### src/rtl/reset_sequencer_if.sv
// Soft-reset request/acknowledge handshake between a requester and the sequencer.
// Signals: soft_rst_req (level, held until ack), soft_rst_ack (one-cycle pulse).
interface reset_sequencer_if;
  logic soft_rst_req;
  logic soft_rst_ack;

  modport master (
    output soft_rst_req,
    input  soft_rst_ack
  );

  modport slave (
    input  soft_rst_req,
    output soft_rst_ack
  );
endinterface

### src/rtl/reset_sequencer.sv
// Reset sequencer: synchronised release, hold, then per-domain release in order.
// Ports: clk, rst (async active-low), soft_if (slave: soft_rst_req/ack),
//        rst_out[NUM_OUT] (active-high domain resets), ready (all released).
// Optional: RESET_SEQ_REVERSE_EN staggers soft-reset assertion high-to-low.
module reset_sequencer #(
  parameter int STAGES      = 2,
  parameter int NUM_OUT     = 3,
  parameter int HOLD_CYCLES = 16,
  parameter int GAP_CYCLES  = 4
) (
  input  logic               clk,
  input  logic               rst,
  reset_sequencer_if.slave   soft_if,
  output logic [NUM_OUT-1:0] rst_out,
  output logic               ready
);

  localparam int MAXC = (HOLD_CYCLES > GAP_CYCLES) ?
                        HOLD_CYCLES : GAP_CYCLES;
  localparam int CW   = $clog2(MAXC + 1);
  localparam int IW   = (NUM_OUT > 1) ? $clog2(NUM_OUT) : 1;

  typedef enum logic [1:0] {
    S_HOLD,
    S_RELEASE,
    S_DONE,
    S_SOFT
  } state_t;

  logic [STAGES-1:0]  sync_q;
  logic               rst_sync;
  state_t             state_q, state_d;
  logic [CW-1:0]      cnt_q, cnt_d;
  logic [IW-1:0]      idx_q, idx_d;
  logic [NUM_OUT-1:0] out_q, out_d;
  logic               rdy_q, rdy_d;
  logic               ack_q, ack_d;
  logic               fin;
  logic               soft_go;

  assign rst_sync = sync_q[STAGES-1];

  always_ff @(posedge clk or negedge rst) begin
    if (!rst) begin
      sync_q <= '0;
    end else begin
      sync_q <= {sync_q[STAGES-2:0], 1'b1};
    end
  end

  always_ff @(posedge clk or negedge rst) begin
    if (!rst) begin
      state_q <= S_HOLD;
      cnt_q   <= '0;
      idx_q   <= '0;
      out_q   <= '1;
      rdy_q   <= 1'b0;
      ack_q   <= 1'b0;
    end else begin
      state_q <= state_d;
      cnt_q   <= cnt_d;
      idx_q   <= idx_d;
      out_q   <= out_d;
      rdy_q   <= rdy_d;
      ack_q   <= ack_d;
    end
  end

  always_comb begin
    state_d = state_q;
    cnt_d   = cnt_q;
    idx_d   = idx_q;
    out_d   = out_q;
    rdy_d   = rdy_q;
    ack_d   = 1'b0;
    fin     = 1'b0;
    soft_go = 1'b0;
    unique case (state_q)
      S_HOLD: begin
        // Waits for the synchronised release; after a soft reset it is already high.
        if (rst_sync) begin
          if (cnt_q == CW'(HOLD_CYCLES - 1)) begin
            cnt_d    = '0;
            idx_d    = '0;
            out_d[0] = 1'b0;
            if (NUM_OUT == 1) fin = 1'b1;
            else state_d = S_RELEASE;
          end else begin
            cnt_d = cnt_q + CW'(1);
          end
        end
      end
      S_RELEASE: begin
        if (cnt_q == CW'(GAP_CYCLES - 1)) begin
          cnt_d        = '0;
          idx_d        = idx_q + IW'(1);
          out_d[idx_d] = 1'b0;
          if (idx_d == IW'(NUM_OUT - 1)) fin = 1'b1;
        end else begin
          cnt_d = cnt_q + CW'(1);
        end
      end
      S_DONE: begin
        if (soft_if.soft_rst_req) soft_go = 1'b1;
      end
      S_SOFT: begin
`ifdef RESET_SEQ_REVERSE_EN
        if (cnt_q == CW'(GAP_CYCLES - 1)) begin
          cnt_d        = '0;
          idx_d        = idx_q - IW'(1);
          out_d[idx_d] = 1'b1;
          if (idx_d == '0) begin
            ack_d   = 1'b1;
            state_d = S_HOLD;
          end
        end else begin
          cnt_d = cnt_q + CW'(1);
        end
`else
        state_d = S_HOLD;
`endif
      end
      default: state_d = S_HOLD;
    endcase

    // A request pending when the last domain releases is served on that
    // same edge, so ready never shows a one-cycle blip.
    if (fin) begin
      if (soft_if.soft_rst_req) begin
        soft_go = 1'b1;
      end else begin
        state_d = S_DONE;
        rdy_d   = 1'b1;
      end
    end

    if (soft_go) begin
      rdy_d = 1'b0;
      cnt_d = '0;
`ifdef RESET_SEQ_REVERSE_EN
      idx_d              = IW'(NUM_OUT - 1);
      out_d[NUM_OUT-1]   = 1'b1;
      if (NUM_OUT == 1) begin
        ack_d   = 1'b1;
        state_d = S_HOLD;
      end else begin
        state_d = S_SOFT;
      end
`else
      out_d   = '1;
      ack_d   = 1'b1;
      state_d = S_HOLD;
`endif
    end
  end

  assign rst_out              = out_q;
  assign ready                = rdy_q;
  assign soft_if.soft_rst_ack = ack_q;

endmodule

### src/flat_wrapper.sv
// flat-port wrapper written by rule: the top's interface ports become plain ports
module reset_sequencer_flat 
#(
  parameter int STAGES      = 2,
  parameter int NUM_OUT     = 3,
  parameter int HOLD_CYCLES = 16,
  parameter int GAP_CYCLES  = 4
)
  (clk, rst, rst_out, ready, soft_if_soft_rst_req, soft_if_soft_rst_ack);
  reset_sequencer_if soft_if_i ();
  input  logic clk;
  input  logic rst;
  output logic [NUM_OUT-1:0] rst_out;
  output logic ready;
  input wire logic [$bits(soft_if_i.soft_rst_req)-1:0] soft_if_soft_rst_req;
  output wire logic [$bits(soft_if_i.soft_rst_ack)-1:0] soft_if_soft_rst_ack;
  assign soft_if_i.soft_rst_req = soft_if_soft_rst_req;
  assign soft_if_soft_rst_ack = soft_if_i.soft_rst_ack;
  reset_sequencer #(.STAGES(STAGES), .NUM_OUT(NUM_OUT), .HOLD_CYCLES(HOLD_CYCLES), .GAP_CYCLES(GAP_CYCLES)) u_core (.clk(clk), .rst(rst), .soft_if(soft_if_i), .rst_out(rst_out), .ready(ready));
endmodule
### config.mk
export PLATFORM = asap7
export DESIGN_NAME = reset_sequencer_flat
export DESIGN_NICKNAME = d
export VERILOG_FILES = /design/src/rtl/reset_sequencer_if.sv /design/src/rtl/reset_sequencer.sv /design/src/flat_wrapper.sv
export SDC_FILE = /design/constraint.sdc
export NUM_CORES = 1
export LEC_CHECK = 0
export BUFFER_PORTS_ARGS = -buffer_cell BUFx2_ASAP7_75t_R
export CAP_MARGIN = 0
export CORE_MARGIN = 2
export CORE_UTILIZATION = 55
export CORNER = BC
export DETAILED_ROUTE_END_ITERATION = 6
export GPL_ROUTABILITY_DRIVEN = 0
export PLACE_DENSITY_LB_ADDON = 0.05
export SLEW_MARGIN = 20
export SYNTH_ARGS = -nofsm -noshare
export SYNTH_HDL_FRONTEND = slang
export SYNTH_SLANG_ARGS = --single-unit
export TNS_END_PERCENT = 1
### constraint.sdc
# times in ps, capacitances in fF
create_clock -name clk -period 300 [get_ports clk]
set_clock_uncertainty 10 [all_clocks]
set_input_delay 60 -clock clk [delete_from_list [all_inputs] [get_ports clk]]
set_output_delay 60 -clock clk [all_outputs]
set_load 5 [all_outputs]
==> results.txt, run 1 <==
Status: finished clean
P_int: 0.206 mW
Avg Synthesized Cell Area: 0.140 um2
FP Rows: 17
PostCTS Resize Cnt: 0
Clock Sinks: 16
Area after DPL: 14.8 um2
Final hold vios: 0
Fmax: 5310 MHz
Hold slack final: 21.5 ps
Adder-Cell Fraction of Synth Area: 0%
Post-CTS Setup Inserts: 0
Number of hold buffers added after cts: 0
CP arrival: 198 ps
Overall routing resource usage: 3.55%
Static Leak: 7.32 nW
Commonest non-fill, non-tap cell in the layout: TIEHIx1
CP startpoint kind: flop
Sw frac: 40.3%
Worst Tran Pin Value: 62.3 ps
Clk Latency, worst-skew pair: 32 ps
VDD IR max: 7.87 mV
Power Dens Cells: 22,800 mW/mm2
Global-route wire length before repair: 365 um
Post-DP HPWL: 163 um
# setup viols final: 0
Crit path buf inv count: 0
Total CTS buffers: 3
CP endpoint kind: flop
CP cell instances: NAND2x1, AND2x2, AND5x1, AO221x1
Setup TNS: 0 ps
DIE WIDTH: 8.86 um
Area of the core: 22.1 um2
Vias in the first global route: 842
Crit path max-delay cell type: DFFASRHQNx1
Max-slew headroom: 80.5%
Fraction of the mapped netlist area in simple logic gates: 26.8%
Fillers: 114
Yosys warns: 1
Clock power frac: 15.5%
DR WL/cell: 1.42 um
Die Ht: 8.86 um
Compound-Gate Fraction of Synth Area: 15.8%
Fin nets: 121
HP Class: in -> async
M2 wire length: 77 um
Gate count after technology mapping: 93
Critical path fanouts, max: 9
CTS tree: built
Worst-path clk slew: 20 ps
Main combinational cell family by area after synthesis: simple AND/OR/NAND/NOR gates
# H-tree levels: 1
P_sw: 0.140 mW
Xor/xnor share of the synthesized area: 1.23%
Slew Viols, Final: 0
DRC viols: 0
Top Family by Delay on Critical Path: simple AND/OR/NAND/NOR gates
Drt first pass iters: 2
Clock Root Buffer: BUFx2
Post-Place Worst Slack: 117 ps
Ratio of cells with drive above 1 in the final layout: 29.1%
Starting Density: 58.9%
Kind of critical path: reg -> reg
CP required: 309 ps
Fin worst setup slack: 112 ps
Final WL: 215 um
Seq/Total Area, Yosys: 46.7%
Final worst path period share: 62.8%
Ports: 8
Combinational Power Share: 42.0%
RSZ-0062 raised after global routing: false
Number of vias per cell: 5.91
CTS Buffer Depth: 2
Initial DRC count: 22
Area Overhead vs Synth: 16.8%
ANT nets after route: 0
Diodes inserted: 0
Flops & latches, synth: 16
Maxcap violations: 0
GRT overflow: 0
Crit path largest cell delay: 66 ps
Netlist cell types: 28
Die area: 78.5 um2
Largest net degree at the start of global routing: 17
Via count: 892
Tmin final: 188 ps
Commonest non-fill, non-tap cells in the layout: TIEHIx1, DFFASRHQNx1, INVx1
Cell area after layout: 15.2 um2
IO Port Bufs: 7
M4 WL: 18 um
Flop pwr share: 42.5%
Syn Std Cell Area: 13.0 um2
M3 WL: 112 um
[through the flow]
step | total power [mW] | utilization (%) | cells
2_1_floorplan | 0.282 | - | 109
3_3_place_gp | 0.291 | 67.0 | 147
3_5_place_dp | 0.292 | 67.0 | 147
4_1_cts | 0.346 | 68.8 | 151
5_1_grt | 0.359 | 68.8 | 151
6_report | 0.346 | 68.8 | 151
[layer usage]
metal	vias to the layer above	part of all wire, %	global-route usage (%)
M1	343	-	-
M2	487	36	7.18
M3	53	52	7.55
M4	9	8.4	1.09
M5	0	3.3	1.32
M6	0	0	0
M7	-	0	0
[cells in the mapped netlist]
master	count	area (um2)
OAI21x1	3	0.350
BUFx4f	1	0.117
BUFx6f	2	0.292
OR4x1	3	0.306
AO21x1	4	0.350
NAND2x1	6	0.525
INVx2	2	0.117
AND3x1	8	0.700
AO221x1	1	0.146
AOI21x1	1	0.117
NOR2x1	3	0.262
TIEHIx1	1	0.0437
OA211x2	2	0.233
OAI22x1	1	0.146
AO21x2	2	0.204
OR3x1	3	0.262
DFFASRHQNx1	16	6.07
XNOR2x2	1	0.160
AND4x2	2	0.233
AND2x2	5	0.437
AND5x1	1	0.117
OR3x2	1	0.102
NAND3x1	1	0.160
INVx4	1	0.0875
OR2x2	2	0.175
AND4x1	2	0.204
OA21x2	5	0.510
INVx1	13	0.569
[layout make-up]
class | instances | area, um2 | share of cell area [%]
clock buffers | 4 | 0.394 | 2.59
inverters | 16 | 0.773 | 5.09
multi-input cells | 57 | 5.70 | 37.6
flip-flops and latches | 16 | 6.07 | 40.0
well taps | 34 | 0.991 | 6.53
tie cells | 17 | 0.744 | 4.90
repair buffers | 7 | 0.510 | 3.36
[worst paths after layout]
kind / start / endpoint / slack, ps / cells past startpoint
worst max-delay path: u_core.state_q[0] / u_core.cnt_q[2] / 112 / 4
worst min-delay path: rst / u_core.soft_if.soft_rst_ack / 22 / 1
min in group clk: u_core.sync_q[0] / u_core.sync_q[1] / 23 / 1
max in group asynchronous: rst / u_core.rst_out[0] / 231 / 1
worst min register to register: u_core.sync_q[0] / u_core.sync_q[1] / 23 / 1
worst max register to register: u_core.state_q[0] / u_core.cnt_q[2] / 112 / 4
[registers in the layout (all words and copies together), names as in the netlist]
| name | flops |
|---|---|
| u_core.idx_q | 2 |
| u_core.cnt_q | 5 |
| u_core.sync_q | 2 |
| u_core.rst_out | 3 |
| u_core.ready | 1 |
| u_core.state_q | 2 |
| u_core.soft_if.soft_rst_ack | 1 |
[worst register-to-register path, stage delays in order, from the launching register on]
cell	delay, ps
DFFASRHQNx1	66
NAND2x1	31
AND2x2	23
AND5x1	30
AO221x1	16
[cell families after synthesis]
group	count (synthesis)
and+or+nand+nor	37
AOI/OAI and AO/OA	19
buffers and inverters	19
DFF	16
xor gates and xnor gates	1
other	1
[power groups by stage]
stage / registers, mW / logic (mW) / clock network (mW)
6_report: 0.147 / 0.145 / 0.0537
5_1_grt: 0.150 / 0.151 / 0.0576
4_1_cts: 0.147 / 0.145 / 0.0542
3_5_place_dp: 0.148 / 0.144 / 0
3_3_place_gp: 0.148 / 0.143 / 0
2_1_floorplan: 0.134 / 0.148 / 0
(Power assumes the default switching activity.)
==> run 2, diff against run 1 <==
==> constraint.sdc (replaced) <==
# times in ps, capacitances in fF
create_clock -name clk -period 180 [get_ports clk]
set_clock_uncertainty 10 [all_clocks]
set_input_delay 36 -clock clk [delete_from_list [all_inputs] [get_ports clk]]
set_output_delay 36 -clock clk [all_outputs]
set_load 5 [all_outputs]
==> run 2 against run 1 <==
Against the previous run: die area did not move; total power increased by 78%; first-iteration DRC count is 9.1% higher; wire length up 12%; sequential power grew 52%; sequential cell count stayed put; cell count grew 7.3%; setup slack worse by 110 ps; clock power rose by 15%; via count increased by 5.8%; clock-buffer cell count is 1 lower; critical path type unchanged.
==> results.txt, run 2 (synthesis results as in run 1) <==
Drt first pass iters: 3 (was 2)
Diodes inserted: 0 (unchanged)
P_sw: 0.248 mW (was 0.140 mW)
Final worst path period share: 99.1% (was 62.8%)
Starting Density: 58.9% (unchanged)
Vias in the first global route: 898 (was 842)
Static Leak: 8.26 nW (was 7.32 nW)
Critical path fanouts, max: 5 (was 9)
Fin nets: 133 (was 121)
IO Port Bufs: 7 (unchanged)
VDD IR max: 12.7 mV (was 7.87 mV)
Ports: 8 (unchanged)
Largest register by flop count: u_core.cnt_q (unchanged)
# H-tree levels: 1 (unchanged)
Crit path max-delay cell type: DFFASRHQNx1 (unchanged)
Power Dens Cells: 38,400 mW/mm2 (was 22,800 mW/mm2)
Global-route wire length before repair: 392 um (was 365 um)
CP arrival: 196 ps (was 198 ps)
Commonest non-fill, non-tap cell in the layout: TIEHIx1 (unchanged)
CP endpoint kind: flop (unchanged)
Crit path buf inv count: 0 (unchanged)
DRC viols: 0 (unchanged)
Status: finished clean (unchanged)
Kind of critical path: reg -> reg (unchanged)
Non-Filler Instances: 162 (was 151)
Worst-path clk slew: 19 ps (was 20 ps)
Post-DP HPWL: 190 um (was 163 um)
ANT nets after route: 0 (unchanged)
Flop pwr share: 36.1% (was 42.5%)
Sw frac: 40.1% (was 40.3%)
Die Ht: 8.86 um (unchanged)
Max-slew headroom: 82.9% (was 80.5%)
RSZ-0062 raised after global routing: false (unchanged)
Maxcap violations: 0 (unchanged)
Number of vias per cell: 5.83 (was 5.91)
Top Family by Delay on Critical Path: simple AND/OR/NAND/NOR gates (unchanged)
GRT overflow: 0 (unchanged)
Tmin final: 178 ps (was 188 ps)
Cell Count Post-Placement: 156 (was 147)
CP startpoint kind: flop (unchanged)
FP Rows: 17 (unchanged)
Total CTS buffers: 3 (unchanged)
HP Class: in -> async (unchanged)
Via count: 944 (was 892)
Setup TNS: 0 ps (unchanged)
Clock Sinks: 16 (unchanged)
Worst Tran Pin Value: 54.6 ps (was 62.3 ps)
CTS tree: built (unchanged)
Largest net degree at the start of global routing: 17 (unchanged)
Die area: 78.5 um2 (unchanged)
Clock power frac: 10.0% (was 15.5%)
P_int: 0.370 mW (was 0.206 mW)
DR WL/cell: 1.48 um (was 1.42 um)
Overall routing resource usage: 3.94% (was 3.55%)
Commonest non-fill, non-tap cells in the layout: TIEHIx1, DFFASRHQNx1, INVx1 (unchanged)
Area Overhead vs Synth: 23.9% (was 16.8%)
Ratio of cells with drive above 1 in the final layout: 35.2% (was 29.1%)
DIE WIDTH: 8.86 um (unchanged)
Slew Viols, Final: 0 (unchanged)
CP required: 197 ps (was 309 ps)
Final hold vios: 0 (unchanged)
Crit path largest cell delay: 56 ps (was 66 ps)
Clk Latency, worst-skew pair: 32 ps (about the same)
CTS Buffer Depth: 2 (unchanged)
CP cell instances: OR2x2, OR4x1, AND5x1, AO221x1 (was NAND2x1, AND2x2, AND5x1, AO221x1)
# setup viols final: 0 (unchanged)
Combinational Power Share: 53.8% (was 42.0%)
Max reg flops: 5 (unchanged)
Fmax: 5600 MHz (was 5310 MHz)
Final WL: 240 um (was 215 um)
Initial DRC count: 24 (was 22)
Area of the core: 22.1 um2 (unchanged)
Clock Root Buffer: BUFx2 (unchanged)
==> run 2: changes by cell type in the layout (fill, tap and decap cells not counted) <==
cell,previous run,this run
BUFx3,0,10
BUFx8,1,0
BUFx6f,0,1
BUFx2,10,11
==> run 2: what timing repair did <==
action / in CTS / in global routing
setup endpoints to repair: 0 / 1
hold buffers: 1 / 0
setup buffers: 0 / 2
hold endpoints to repair: 13 / 0
resized for setup: 0 / 0
==> run 2: worst paths after layout <==
kind	start	to	slack, ps	depth (start not counted)
worst max-delay path	u_core.cnt_q[0]	u_core.cnt_q[2]	2	4
worst min-delay path	rst	u_core.soft_if.soft_rst_ack	8	2
worst max register to register	u_core.cnt_q[0]	u_core.cnt_q[2]	2	4
worst min register to register	u_core.sync_q[0]	u_core.sync_q[1]	23	1
max in group asynchronous	rst	u_core.rst_out[0]	122	2
min in group clk	soft_if_soft_rst_req	u_core.state_q[1]	11	3
==> run 2: cell type report <==
| class | count | area [um2] |
|---|---|---|
| Multi-Input combinational cell | 57 | 5.70 |
| Inverter | 16 | 0.773 |
| Timing Repair Buffer | 19 | 1.60 |
| Tap cell | 34 | 0.991 |
| Tie cell | 17 | 0.744 |
| Clock buffer | 3 | 0.219 |
| Fill cell | 111 | 5.96 |
| Sequential cell | 16 | 6.07 |
==> run 2: worst register-to-register path: cells and delay by family, from the launching register on <==
family             cells  stage delay (ps)
DFF                    1               56
AOI/OAI and AO/OA      1               24
and+or+nand+nor        3               84
==> run 2: stage by stage <==
step                      worst slack (ps)  power [mW]  hold slack, ps  area [um2]  util, %
after floorplan                       13.4       0.469           0.208        13.7        -
after global placement                5.02       0.537            21.8        15.6     70.9
after detailed placement              2.23       0.541            23.4        15.6     70.9
after CTS                            0.431       0.603            9.70        15.9     72.2
after global routing                0.0727       0.636            8.18        16.1     73.0
final                                 1.54       0.618            8.43        16.1     73.0
==> run 2: power by group through the flow <==
| stage | registers (mW) | clock network [mW] | logic, mW |
|---|---|---|---|
| 4_1_cts | 0.227 | 0.0630 | 0.313 |
| 2_1_floorplan | 0.223 | 0 | 0.247 |
| 5_1_grt | 0.227 | 0.0674 | 0.341 |
| 3_3_place_gp | 0.228 | 0 | 0.308 |
| 3_5_place_dp | 0.230 | 0 | 0.311 |
| 6_report | 0.223 | 0.0620 | 0.333 |
==> run 2: metal layers <==
metal / track usage [%] / up-vias / routed length (um)
M1: - / 366 / -
M2: 7.61 / 512 / 81
M3: 8.30 / 57 / 126
M4: 1.46 / 9 / 23
M5: 1.69 / 0 / 9
M6: 0 / 0 / 0
M7: 0 / - / 0
